**src/rtl/seq_detect_pkg.sv**
```systemverilog
// Shared types and constants for the parameterised serial sequence detector.
// Holds the two-state FSM encoding and the legal pattern-length bounds.
package seq_detect_pkg;

  typedef enum logic {
    S_IDLE = 1'b0,
    S_RUN  = 1'b1
  } state_t;

  // PAT_W_MIN also serves as the shortest legal runtime pattern length.
  localparam int PAT_W_MIN = 2;
  localparam int PAT_W_MAX = 32;

endpackage

```
**src/rtl/seq_det_sat_cnt.sv**
```systemverilog
// Saturating up-counter for detection events; clr wins over inc and the
// count sticks at all-ones instead of wrapping.
module seq_det_sat_cnt #(
  parameter int CNT_W = 16
) (
  input  logic             clk,
  input  logic             rst,
  input  logic             inc,
  input  logic             clr,
  output logic [CNT_W-1:0] cnt
);

  always_ff @(posedge clk or posedge rst) begin
    if (rst) begin
      cnt <= '0;
    end else if (clr) begin
      cnt <= '0;
    end else if (inc && (cnt != {CNT_W{1'b1}})) begin
      cnt <= cnt + 1'b1;
    end
  end

endmodule

```
**src/rtl/seq_detect_param.sv**
```systemverilog
// Runtime-configurable serial pattern detector (overlapping or not).
// Define SEQ_DETECT_CNT_EN to build the saturating match counter.
module seq_detect_param
  import seq_detect_pkg::*;
#(
  parameter int PAT_W = 8,
  parameter int CNT_W = 16,
  parameter int LEN_W = $clog2(PAT_W + 1)
) (
  input  logic             clk,
  input  logic             rst,
  input  logic             in_vld,
  input  logic             in_bit,
  input  logic             cfg_load,
  input  logic [PAT_W-1:0] pat,
  input  logic [LEN_W-1:0] pat_len,
  input  logic             overlap,
  input  logic             cnt_clr,
  output logic             match,
  output logic             cfg_err,
  output logic             armed,
  output logic [CNT_W-1:0] match_cnt
);

  state_t           state, state_nxt;
  logic [PAT_W-1:0] hist, hist_nxt, pat_q, len_mask;
  logic [LEN_W-1:0] fill, fill_nxt, len;
  logic             overlap_q;
  logic             len_ok, accept, det;

  assign len_ok = (pat_len >= LEN_W'(PAT_W_MIN)) && (pat_len <= LEN_W'(PAT_W));

  always_ff @(posedge clk or posedge rst) begin
    if (rst) state <= S_IDLE;
    else     state <= state_nxt;
  end

  always_comb begin
    state_nxt = state;
    if (cfg_load) state_nxt = len_ok ? S_RUN : S_IDLE;
  end

  // cfg_load takes precedence, so a coincident data bit is never shifted in.
  always_comb begin
    armed    = (state == S_RUN);
    accept   = armed && in_vld && !cfg_load;
    hist_nxt = {hist[PAT_W-2:0], in_bit};
    fill_nxt = (fill == LEN_W'(PAT_W)) ? fill : fill + 1'b1;
    len_mask = '0;
    for (int i = 0; i < PAT_W; i++) len_mask[i] = (32'(i) < 32'(len));
    det      = accept && (fill_nxt >= len) && (((hist_nxt ^ pat_q) & len_mask) == '0);
  end

  always_ff @(posedge clk or posedge rst) begin
    if (rst) begin
      hist      <= '0;
      fill      <= '0;
      pat_q     <= '0;
      len       <= '0;
      overlap_q <= 1'b0;
      cfg_err   <= 1'b0;
      match     <= 1'b0;
    end else begin
      match <= det;
      if (cfg_load) begin
        pat_q     <= pat;
        len       <= pat_len;
        overlap_q <= overlap;
        cfg_err   <= !len_ok;
        hist      <= '0;
        fill      <= '0;
      end else if (accept) begin
        hist <= hist_nxt;
        fill <= (det && !overlap_q) ? '0 : fill_nxt;
      end
    end
  end

`ifdef SEQ_DETECT_CNT_EN
  seq_det_sat_cnt #(.CNT_W(CNT_W)) u_cnt (
    .clk (clk),
    .rst (rst),
    .inc (det),
    .clr (cnt_clr),
    .cnt (match_cnt)
  );
`else
  logic unused_cnt_clr;
  assign unused_cnt_clr = cnt_clr;
  assign match_cnt      = '0;
`endif

endmodule

```
**config.mk**
```make
export PLATFORM = asap7
export DESIGN_NAME = seq_detect_param
export DESIGN_NICKNAME = d
export VERILOG_FILES = /design/src/rtl/seq_detect_pkg.sv /design/src/rtl/seq_det_sat_cnt.sv /design/src/rtl/seq_detect_param.sv
export SDC_FILE = /design/constraint.sdc
export NUM_CORES = 1
export LEC_CHECK = 0
export BUFFER_PORTS_ARGS = -buffer_cell BUFx2_ASAP7_75t_R
export CAP_MARGIN = 20
export CORE_MARGIN = 1.2
export CORE_UTILIZATION = 45
export CORNER = TC
export CTS_BUF_LIST = BUFx8_ASAP7_75t_R
export DETAILED_ROUTE_END_ITERATION = 16
export PLACE_DENSITY = 0.69
export SLEW_MARGIN = 20
export SYNTH_ARGS = -nofsm -noshare
export SYNTH_HDL_FRONTEND = slang
export SYNTH_SLANG_ARGS = --single-unit
```
**constraint.sdc**
```tcl
# times in ps, capacitances in fF
create_clock -name clk -period 600 [get_ports clk]
set_input_delay 60 -clock clk [delete_from_list [all_inputs] [get_ports clk]]
set_output_delay 60 -clock clk [all_outputs]
set_load 2 [all_outputs]
```
# After elaboration in Yosys (flattened, before gate mapping)
# Cells that the tools add are included.
# W data, S select, Z words.
totals:
  reg_bits: 27
  input_bits: 19
  output_inout_bits: 19
  wordCells: 41
op_classes:
  add_sub_neg: 1
  n_lt_le_gt_ge: 11
  n_eq_ne: 1
  muxes: 7
  n_bitwise: 2
  n_reduce_logical: 11
ops:
  columns: ["op", "n"]
  rows:
  - ["$lt A3 B4 Y1 const A", 4]
  - ["$mux W4", 4]
  - ["$mux W7", 2]
  - ["$and A8 B8 Y8", 1]
  - ["$logic_not A8 Y1", 1]
  - ["$lt A1 B4 Y1 const A", 2]
  - ["$lt A2 B4 Y1 const A", 2]
  - ["$xor A8 B8 Y8", 1]
  - ["$logic_and A1 B1 Y1", 6]
  - ["$add A4 B1 Y4 const B", 1]
  - ["$eq A4 B4 Y1 const B", 1]
  - ["$ge A4 B2 Y1 const B", 1]
  - ["$ge A4 B4 Y1", 1]
  - ["$le A4 B4 Y1 const B", 1]
  - ["$logic_not A1 Y1", 3]
  - ["$reduce_bool A2 Y1", 1]
  - ["$mux W1", 1]

# Longest topological paths before layout
# Gate-level depths: netlist of run 1.
depth:
  word_depth: 9
  ltp_mapped: 9
  ltp_nobuf: 7

# Worst setup path before layout of run 1
# OpenSTA, ideal clock, no wires.
synth_path:
  path_type: "register to register"
  startpoint: "reg fill[1]"
  endpoint: "reg fill[2]"
  setup_time_ps: 27.2
  arrival_time_ps: 276.9
  required_time_ps: 572.8
  path_slack_ps: 295.9
  stages_incl_launch_ff: 10
  n_path_buf: 2
  synth_period_minus_slack_ps: 304.1
  path_cell_list: "DFFASRHQNx1 BUFx6f OR3x1 XOR2x2 AO21x1 AND4x1 OA211x2 BUFx6f AO21x2 OAI22x1"
synth_via:
  elab_chain_len: 9
  word_cells_on_any_way: 10
  cone_classes: "add/sub (1); order compare (1); eq/ne (1); mux (4); reduce/logical (3)"
synth_rtl:
  columns: ["item", "line", "rtl"]
  rows:
  - ["from (decl)", "seq_detect_param.sv:27", "logic [LEN_W-1:0] fill, fill_nxt, len;"]
  - ["from (signal assigned)", "seq_detect_param.sv:74", "fill <= (det && !overlap_q) ? '0 : fill_nxt;"]
  - ["$add A4 B1 Y4 / $eq A4 B4 Y1 (equally long branches)", "seq_detect_param.sv:48", "fill_nxt = (fill == LEN_W'(PAT_W)) ? fill : fill + 1'b1;"]
  - ["$mux W4 *", "seq_detect_param.sv:48", null]
  - ["$ge A4 B4 Y1 *", "seq_detect_param.sv:51", "det = accept && (fill_nxt >= len) && (((hist_nxt ^ pat_q) & len_mask) == '0);"]
  - ["$logic_and A1 B1 Y1 * (2 in series)", "seq_detect_param.sv:51", null]
  - ["via det", "seq_detect_param.sv:29", "logic len_ok, accept, det;"]
  - ["$logic_and A1 B1 Y1 *", "seq_detect_param.sv:74", null]
  - ["$mux W4 *", "seq_detect_param.sv:74", null]
  - ["$mux W4 *", "seq_detect_param.sv:72", "end else if (accept) begin"]
  - ["$mux W4 *", "seq_detect_param.sv:65", "if (cfg_load) begin"]
# Mark *: on every way through the listed nets, which the timed path passes. The rest lies on a longest branch. The select of a mux whose other input is x is not followed.
# A chain may end at the register's enable or synchronous reset.

# Final worst setup path of run 1
layout_path:
  startpoint: "reg fill[1]"
  endpoint: "reg fill[3]"
layout_via:
  elab_chain_len: 9
  word_cells_on_any_way: 10
  cone_classes: "add/sub (1); order compare (1); eq/ne (1); mux (4); reduce/logical (3)"
layout_rtl:
  columns: ["item", "line"]
  rows:
  - ["$add A4 B1 Y4 / $eq A4 B4 Y1 (equally long branches)", "seq_detect_param.sv:48"]
  - ["$mux W4 *", "seq_detect_param.sv:48"]
  - ["$ge A4 B4 Y1", "seq_detect_param.sv:51"]
  - ["$logic_and A1 B1 Y1 (2 in series)", "seq_detect_param.sv:51"]
  - ["$logic_and A1 B1 Y1", "seq_detect_param.sv:74"]
  - ["$mux W4 *", "seq_detect_param.sv:74"]
  - ["$mux W4 *", "seq_detect_param.sv:72"]
  - ["$mux W4 *", "seq_detect_param.sv:65"]
# Mark *: on every way between the ends. The rest lies on a longest branch, timed or not. The select of a mux whose other input is x is not followed.

==> metrics.txt, run 1 <==
# TYPE chip_impl_metric gauge
chip_impl_info{name="outcome",value="finished clean"} 1
chip_impl_metric{name="ports",unit=""} 38
chip_impl_metric{name="die_area",unit="um2"} 90.0
chip_impl_metric{name="firstDrtPassIters",unit=""} 2
chip_impl_metric{name="route.final.wire_length",unit="um"} 365
chip_impl_metric{name="share_seq_of_total_power",unit=""} 0.439
chip_impl_metric{name="grt_start_max_net_pins",unit=""} 29
chip_impl_metric{name="fmax",unit="GHz"} 3.17
chip_impl_metric{name="worst-r2r-setup-slack",unit="ps"} 284
chip_impl_metric{name="groute.usage.overall",unit=""} 0.0514
chip_impl_metric{name="area_growth_syn_to_layout",unit="%"} 15.4
chip_impl_metric{name="synthesis.yosys.warnings",unit=""} 1
chip_impl_metric{name="drt-wirelength-per-cell",unit="um"} 1.48
chip_impl_metric{name="fin_crit_sh",unit=""} 0.526
chip_impl_metric{name="clock_tree.buffer_depth",unit=""} 2
chip_impl_metric{name="setup_viol_count_final",unit=""} 0
chip_impl_metric{name="detailed_place_hpwl",unit="um"} 280
chip_impl_metric{name="yosys_register_bits",unit=""} 27
chip_impl_metric{name="vias",unit=""} 1400
chip_impl_metric{name="dieHeight",unit="um"} 9.49
chip_impl_metric{name="switching_share",unit=""} 0.324
chip_impl_metric{name="floorplan.initialDensity",unit=""} 0.477
chip_impl_metric{name="timing.setup.tns",unit="ps"} 0
chip_impl_metric{name="power_report.internal_total",unit="uW"} 70.9
chip_impl_metric{name="grt_first_pass_wirelength",unit="um"} 607
chip_impl_metric{name="first_iter_violations",unit=""} 11
chip_impl_info{name="chain_of_cells_forming_the_critical_path",value="OR3x1 -> XOR2x2 -> AO21x1 -> AND4x1 -> OA211x2 -> AO21x2 -> OAI22x1"} 1
chip_impl_metric{name="cts_inserted_buffers",unit=""} 3
chip_impl_metric{name="powerDensity",unit="nW/um2"} 4030
chip_impl_metric{name="fraction_of_synthesis_flops_using_an_asynchronous_set_or_reset_pin",unit=""} 1.00
chip_impl_metric{name="gp_congestion",unit=""} 0.474
chip_impl_metric{name="core-area",unit="um2"} 47.4
chip_impl_metric{name="timing.final.hold_violations",unit=""} 0
chip_impl_info{name="worst_hold_path_type",value="in -> reg"} 1
chip_impl_info{name="critPathCaptureType",value="flip-flop"} 1
chip_impl_metric{name="synth_area",unit="um2"} 22.6
chip_impl_metric{name="post_cts_resize_count",unit=""} 0
chip_impl_metric{name="drt_drc_violations_left",unit=""} 0
chip_impl_info{name="criticalPathCategory",value="reg -> reg"} 1
chip_impl_metric{name="antenna_left",unit=""} 0
chip_impl_metric{name="worst_slew_margin",unit=""} 0.276
chip_impl_metric{name="p_leak",unit="uW"} 0.0158
chip_impl_metric{name="ratio_of_cells_with_drive_above_1_in_the_final_layout",unit=""} 0.311
chip_impl_metric{name="timing.final.crit_period",unit="ps"} 316
chip_impl_metric{name="post_synthesis_average_cell_area",unit="um2"} 0.147
chip_impl_metric{name="total_switching_power",unit="uW"} 34.0
chip_impl_metric{name="fillcell_total",unit=""} 246
chip_impl_metric{name="slowest_delay",unit="ps"} 87
chip_impl_info{name="crit_slowest_cell",value="DFFASRHQNx1"} 1
chip_impl_info{name="yosys.area.top_type",value="DFFASRHQNx1"} 1
chip_impl_metric{name="worstPathMaxFanout",unit=""} 8
chip_impl_metric{name="post_dp_cell_area",unit="um2"} 25.5
chip_impl_metric{name="irDropWorstVdd",unit="V"} 0.00114
chip_impl_metric{name="cts_hold_buf",unit=""} 0
chip_impl_metric{name="netlist-cell-type-count",unit=""} 28
chip_impl_metric{name="sequential_fraction_of_the_synthesis_area",unit=""} 0.453
chip_impl_metric{name="netlist_instances",unit=""} 154
chip_impl_metric{name="fin_worst_hold_slack",unit="ps"} 33.2
chip_impl_metric{name="fin_total_pwr",unit="uW"} 105
chip_impl_metric{name="tightest_slew",unit="ps"} 232
chip_impl_metric{name="timing.max_cap.violations",unit=""} 0
chip_impl_metric{name="share_of_the_synthesized_area_in_the_top_cell_type",unit=""} 0.453
chip_impl_metric{name="port_buffers",unit=""} 20
chip_impl_metric{name="number_of_nets_in_the_layout",unit=""} 216
chip_impl_metric{name="fin_area",unit="um2"} 26.1
chip_impl_info{name="crit_path_start_kind",value="flip-flop"} 1
chip_impl_metric{name="htreeDepth",unit=""} 1
chip_impl_metric{name="die-width",unit="um"} 9.49
chip_impl_metric{name="critical_path_arrival",unit="ps"} 340
chip_impl_metric{name="comb_power_share",unit=""} 0.221
chip_impl_info{name="synth.top_cells.by_area",value="DFFASRHQNx1, OA21x2, BUFx2, NAND2x1, OAI22x1"} 1
chip_impl_metric{name="grt_overflow_total",unit=""} 0
chip_impl_metric{name="timing_max_transition_violations_final",unit=""} 0
chip_impl_metric{name="worst_ep_required_time",unit="ps"} 624
chip_impl_metric{name="fp-row-count",unit=""} 25
chip_impl_metric{name="clock_power_share",unit=""} 0.340
chip_impl_info{name="rsz0062_at_grt",value="no"} 1
chip_impl_info{name="clk_root_buffer_cell",value="BUFx8"} 1
chip_impl_info{name="cts_tree",value="built"} 1
chip_impl_metric{name="fin_worst_skew",unit="ps"} 3.01
chip_impl_metric{name="setup_buffers_after_cts",unit=""} 0
chip_impl_metric{name="number_of_global_route_vias_before_repair",unit=""} 1349
chip_impl_metric{name="numClockSinks",unit=""} 27
chip_impl_info{name="synth-main-ff-cell",value="DFFASRHQNx1"} 1
chip_impl_metric{name="clk_pin_slew",unit="ps"} 20
chip_impl_metric{name="post_drt_via_cell_ratio",unit=""} 5.69
chip_impl_metric{name="final_core_utilization",unit=""} 0.550
chip_impl_metric{name="insertedDiodeCount",unit=""} 0
chip_impl_metric{name="clock_latency",unit="ps"} 47
[worst paths after layout]
kind / endpoint / from / cells past startpoint
worst max-delay path: fill[3]$_DFFE_PP0P_ / fill[1]$_DFFE_PP0P_ / 7
worst min-delay path: pat_q[1]$_DFFE_PP0P_ / pat[1] / 2
worst max register to register: fill[3]$_DFFE_PP0P_ / fill[1]$_DFFE_PP0P_ / 7
worst min register to register: hist[6]$_DFFE_PP0P_ / hist[6]$_DFFE_PP0P_ / 1
max in group asynchronous: len[2]$_DFFE_PP0P_ / rst / 2
min in group asynchronous: overlap_q$_DFFE_PP0P_ / rst / 2
[placed cells by master (no fill, tap or decap), drive strengths merged, types with 3 or more instances in the layout]
master	instances
AO21	7
AND3	7
TIELO	16
DFFASRHQN	27
XOR2	3
INV	13
NAND2	16
XNOR2	8
OA21	15
BUF	24
TIEHI	27
OAI22	9
OR2	3
OR3	5
[routing by layer]
layer / vias to the layer above / GRT usage / wire length (um) / part of all wire
M1: 539 / - / - / -
M2: 769 / 0.110 / 141 / 0.39
M3: 69 / 0.0989 / 173 / 0.47
M4: 23 / 0.0233 / 33 / 0.090
M5: 0 / 0.0190 / 17 / 0.047
M6: 0 / 0 / 0 / 0
M7: - / 0 / 0 / 0
[state kept, by name (all words and copies together) (netlist names)]
| signal | count |
|---|---|
| cfg_err | 1 |
| overlap_q | 1 |
| pat_q | 8 |
| armed | 1 |
| len | 4 |
| fill | 4 |
| hist | 7 |
| match | 1 |
[kinds of logic (layout without fill, tap and decap cells)]
logic type,Yosys count,count (layout),share of synthesized area
xor+xnor,11,11,0.0781
buf+inv,36,37,0.109
flops,27,27,0.453
compound gates,41,41,0.211
simple gates,37,37,0.145
other cells,2,43,0.00387
[power groups by stage]
stage	registers [uW]	logic [uW]	clock network (uW)
2_1_floorplan	46.0	22.4	0
3_3_place_gp	47.1	22.8	0
3_5_place_dp	47.2	23.1	0
4_1_cts	46.2	23.2	36.2
5_1_grt	46.5	24.6	37.5
6_report	46.1	23.2	35.7
[final cells by class]
cell class                      instances  area, um2  area share
Clock buffer                            3      0.525      0.0201
Clock inverter                          1     0.0875     0.00336
Inverter                               12      0.525      0.0201
Tie cell                               43       1.88      0.0721
Sequential cell                        27       10.2       0.393
Multi-Input combinational cell         89       9.81       0.376
Timing Repair Buffer                   21       1.55      0.0593
Tap cell                               50       1.46      0.0559
[critical path: cells and delay by family, from the launching register on]
family	cells	cell delay (ps)
AO/OA/AOI/OAI	4	115
XOR/XNOR	1	31
flip-flops	1	87
AND/OR/NAND/NOR	2	58
[synthesized netlist by cell type (2+ instances only)]
cell / number
OA211x2: 2
OAI22x1: 9
BUFx2: 20
DFFASRHQNx1: 27
AO21x1: 6
OAI21x1: 2
XNOR2x2: 8
INVx1: 12
AND2x2: 2
AOI22x1: 2
AND3x1: 7
OR4x1: 2
OR3x1: 5
NAND2x1: 16
OA22x2: 2
OA21x2: 15
OR2x2: 3
XOR2x2: 3
BUFx6f: 2
[through the flow]
step                setup WS, ps  cells
global placement             295    242
CTS                          287    246
finish                       284    246
detailed placement           293    242
global route                 278    246
floorplan                    296    195
Note: power is estimated with default switching activity, not from simulation.
==> inputs of run 2 (changes only) <==
PLACE_DENSITY = 0.72   (was 0.69)
clock period = 250 ps   (was 600 ps; I/O delays follow)
==> metrics.txt, run 2 (synthesized netlist as in run 1, its figures left out) <==
# TYPE chip_impl_metric gauge
chip_impl_metric{name="ratio_of_cells_with_drive_above_1_in_the_final_layout",unit=""} 0.435
chip_impl_metric{name="port_buffers",unit=""} 20
chip_impl_metric{name="clk_pin_slew",unit="ps"} 19
chip_impl_info{name="reg.largest.list",value="pat_q: 8 flops, hist: 7 flops"} 1
chip_impl_metric{name="groute.usage.overall",unit=""} 0.0592
chip_impl_metric{name="clock_tree.buffer_depth",unit=""} 2
chip_impl_metric{name="grt_start_max_net_pins",unit=""} 29
chip_impl_metric{name="groute.layer.m4.usage",unit=""} 0.0169
chip_impl_metric{name="cts_inserted_buffers",unit=""} 3
chip_impl_info{name="critPathCaptureType",value="flip-flop"} 1
chip_impl_metric{name="final.setup.worst_slack",unit="ps"} -36.0
chip_impl_info{name="cts_tree",value="built"} 1
chip_impl_metric{name="antenna_left",unit=""} 0
chip_impl_metric{name="timing_max_transition_violations_final",unit=""} 0
chip_impl_metric{name="finish.cell_count_without_fillers",unit=""} 289
chip_impl_metric{name="largest_register_ff_count",unit=""} 8
chip_impl_metric{name="grt_first_pass_wirelength",unit="um"} 688
chip_impl_metric{name="clock_latency",unit="ps"} 47
chip_impl_metric{name="fin_worst_hold_slack",unit="ps"} -0.213
chip_impl_metric{name="fp-row-count",unit=""} 25
chip_impl_metric{name="irDropWorstVdd",unit="V"} 0.00272
chip_impl_metric{name="timing.final.crit_period",unit="ps"} 286
chip_impl_metric{name="floorplan.initialDensity",unit=""} 0.477
chip_impl_metric{name="placedCellCount",unit=""} 273
chip_impl_metric{name="tightest_slew",unit="ps"} 90.0
chip_impl_metric{name="fin_area",unit="um2"} 29.7
chip_impl_metric{name="route.final.wire_length",unit="um"} 423
chip_impl_metric{name="powerDensity",unit="nW/um2"} 8970
chip_impl_metric{name="numClockSinks",unit=""} 27
chip_impl_metric{name="detailed_place_hpwl",unit="um"} 331
chip_impl_metric{name="firstDrtPassIters",unit=""} 3
chip_impl_metric{name="worst_ep_required_time",unit="ps"} 277
chip_impl_info{name="clk_root_buffer_cell",value="BUFx8"} 1
chip_impl_info{name="violations",value="negative hold slack, negative setup slack"} 1
chip_impl_info{name="crit_path_start_kind",value="flip-flop"} 1
chip_impl_metric{name="fin_worst_skew",unit="ps"} 2.54
chip_impl_info{name="grt_busiest_layer",value="M3"} 1
chip_impl_metric{name="area_growth_syn_to_layout",unit="%"} 31.4
chip_impl_metric{name="die_area",unit="um2"} 90.0
chip_impl_metric{name="dieHeight",unit="um"} 9.49
chip_impl_info{name="largest_register",value="pat_q"} 1
chip_impl_metric{name="p_leak",unit="uW"} 0.0215
chip_impl_metric{name="use_m3",unit=""} 0.124
chip_impl_metric{name="drt_drc_violations_left",unit=""} 0
chip_impl_metric{name="number_of_nets_in_the_layout",unit=""} 259
chip_impl_metric{name="worst_slew_margin",unit=""} 0.719
chip_impl_info{name="outcome",value="finished, violations left"} 1
chip_impl_metric{name="setup_viol_count_final",unit=""} 4
chip_impl_metric{name="insertedDiodeCount",unit=""} 0
chip_impl_metric{name="ports",unit=""} 38
chip_impl_metric{name="htreeDepth",unit=""} 1
chip_impl_metric{name="fin_total_pwr",unit="uW"} 266
chip_impl_info{name="worst_hold_path_type",value="in -> reg"} 1
chip_impl_info{name="mostFrequentLayoutCells",value="BUFx3, BUFx2, DFFASRHQNx1, TIEHIx1"} 1
chip_impl_metric{name="vias",unit=""} 1638
chip_impl_metric{name="drt-wirelength-per-cell",unit="um"} 1.46
chip_impl_metric{name="grt_overflow_total",unit=""} 0
chip_impl_metric{name="m2_usage",unit=""} 0.119
chip_impl_metric{name="critical_path_arrival",unit="ps"} 313
chip_impl_metric{name="post_dp_cell_area",unit="um2"} 28.2
chip_impl_metric{name="fmax",unit="GHz"} 3.50
chip_impl_metric{name="detailedPlace.worstSlack",unit="ps"} -36.5
chip_impl_info{name="mostFrequentLayoutCell",value="BUFx3"} 1
chip_impl_metric{name="gp_congestion",unit=""} 0.534
chip_impl_metric{name="fin_crit_sh",unit=""} 1.14
chip_impl_metric{name="timing.final.hold_violations",unit=""} 1
chip_impl_info{name="criticalPathCategory",value="reg -> reg"} 1
chip_impl_metric{name="post_drt_via_cell_ratio",unit=""} 5.67
chip_impl_metric{name="number_of_global_route_vias_before_repair",unit=""} 1577
chip_impl_metric{name="worstPathMaxFanout",unit=""} 4
chip_impl_metric{name="die-width",unit="um"} 9.49
chip_impl_metric{name="first_iter_violations",unit=""} 47
chip_impl_metric{name="core-area",unit="um2"} 47.4
chip_impl_metric{name="timing.max_cap.violations",unit=""} 0
chip_impl_info{name="rsz0062_at_grt",value="yes"} 1
-- run 2: cell types whose count changed in the layout (fill, tap and decap cells not counted), sizes merged --
cell,delta
BUF,+43
-- run 2: worst max-delay path: stages (launching register included) --
cell and delay [ps]:
DFFASRHQNx1 71, OR3x1 37, XOR2x2 30, AO21x1 21
AND4x1 16, OA211x2 39, AO21x2 33, OAI22x1 18
-- run 2: what timing repair did --
action	in CTS	in global routing
setup buffers	3	1
pin swaps	5	3
hold buffers	1	7
gates resized for setup	0	0
hold endpoints to repair	1	7
endpoints found under the setup margin	4	4
-- run 2: report_power, final --
group / internal (uW) / total [uW] / switching [uW] / leakage [uW]
clock network: 42.2 / 81.4 / 39.3 / 0.000767
logic: 40.5 / 77.7 / 37.2 / 0.0162
registers: 101 / 107 / 6.48 / 0.00450
-- run 2: per-layer routing --
layer / part of all wire / wire (um)
M2: 0.33 / 138
M3: 0.51 / 215
M4: 0.095 / 40
M5: 0.066 / 28
M6: 0 / 0
M7: 0 / 0
-- run 2: path summary, 6_finish.rpt --
kind	start	endpoint	slack, ps	cells after the start
worst max-delay path	fill[1]$_DFFE_PP0P_	fill[2]$_DFFE_PP0P_	-36	7
worst min-delay path	pat[7]	pat_q[7]$_DFFE_PP0P_	-0.2	2
worst max register to register	fill[1]$_DFFE_PP0P_	fill[2]$_DFFE_PP0P_	-36	7
worst min register to register	fill[3]$_DFFE_PP0P_	fill[3]$_DFFE_PP0P_	67	1
max in group asynchronous	rst	len[0]$_DFFE_PP0P_	217	3
min in group asynchronous	rst	pat_q[7]$_DFFE_PP0P_	9	3
-- run 2: area by class of cell --
class / count / area (um2)
inverter: 12 / 0.525
multi-input combinational: 89 / 9.81
clock inverter: 1 / 0.0583
tie: 43 / 1.88
sequential: 27 / 10.2
clock buffer: 3 / 0.525
timing repair buffer: 64 / 5.19
fill: 253 / 17.7
tap: 50 / 1.46
-- run 2: stage by stage --
step                 util  TNS, ps
floorplan               -     -202
global placement    0.594     -123
detailed placement  0.594     -141
CTS                 0.614     -122
global route        0.626     -153
finish              0.626     -134
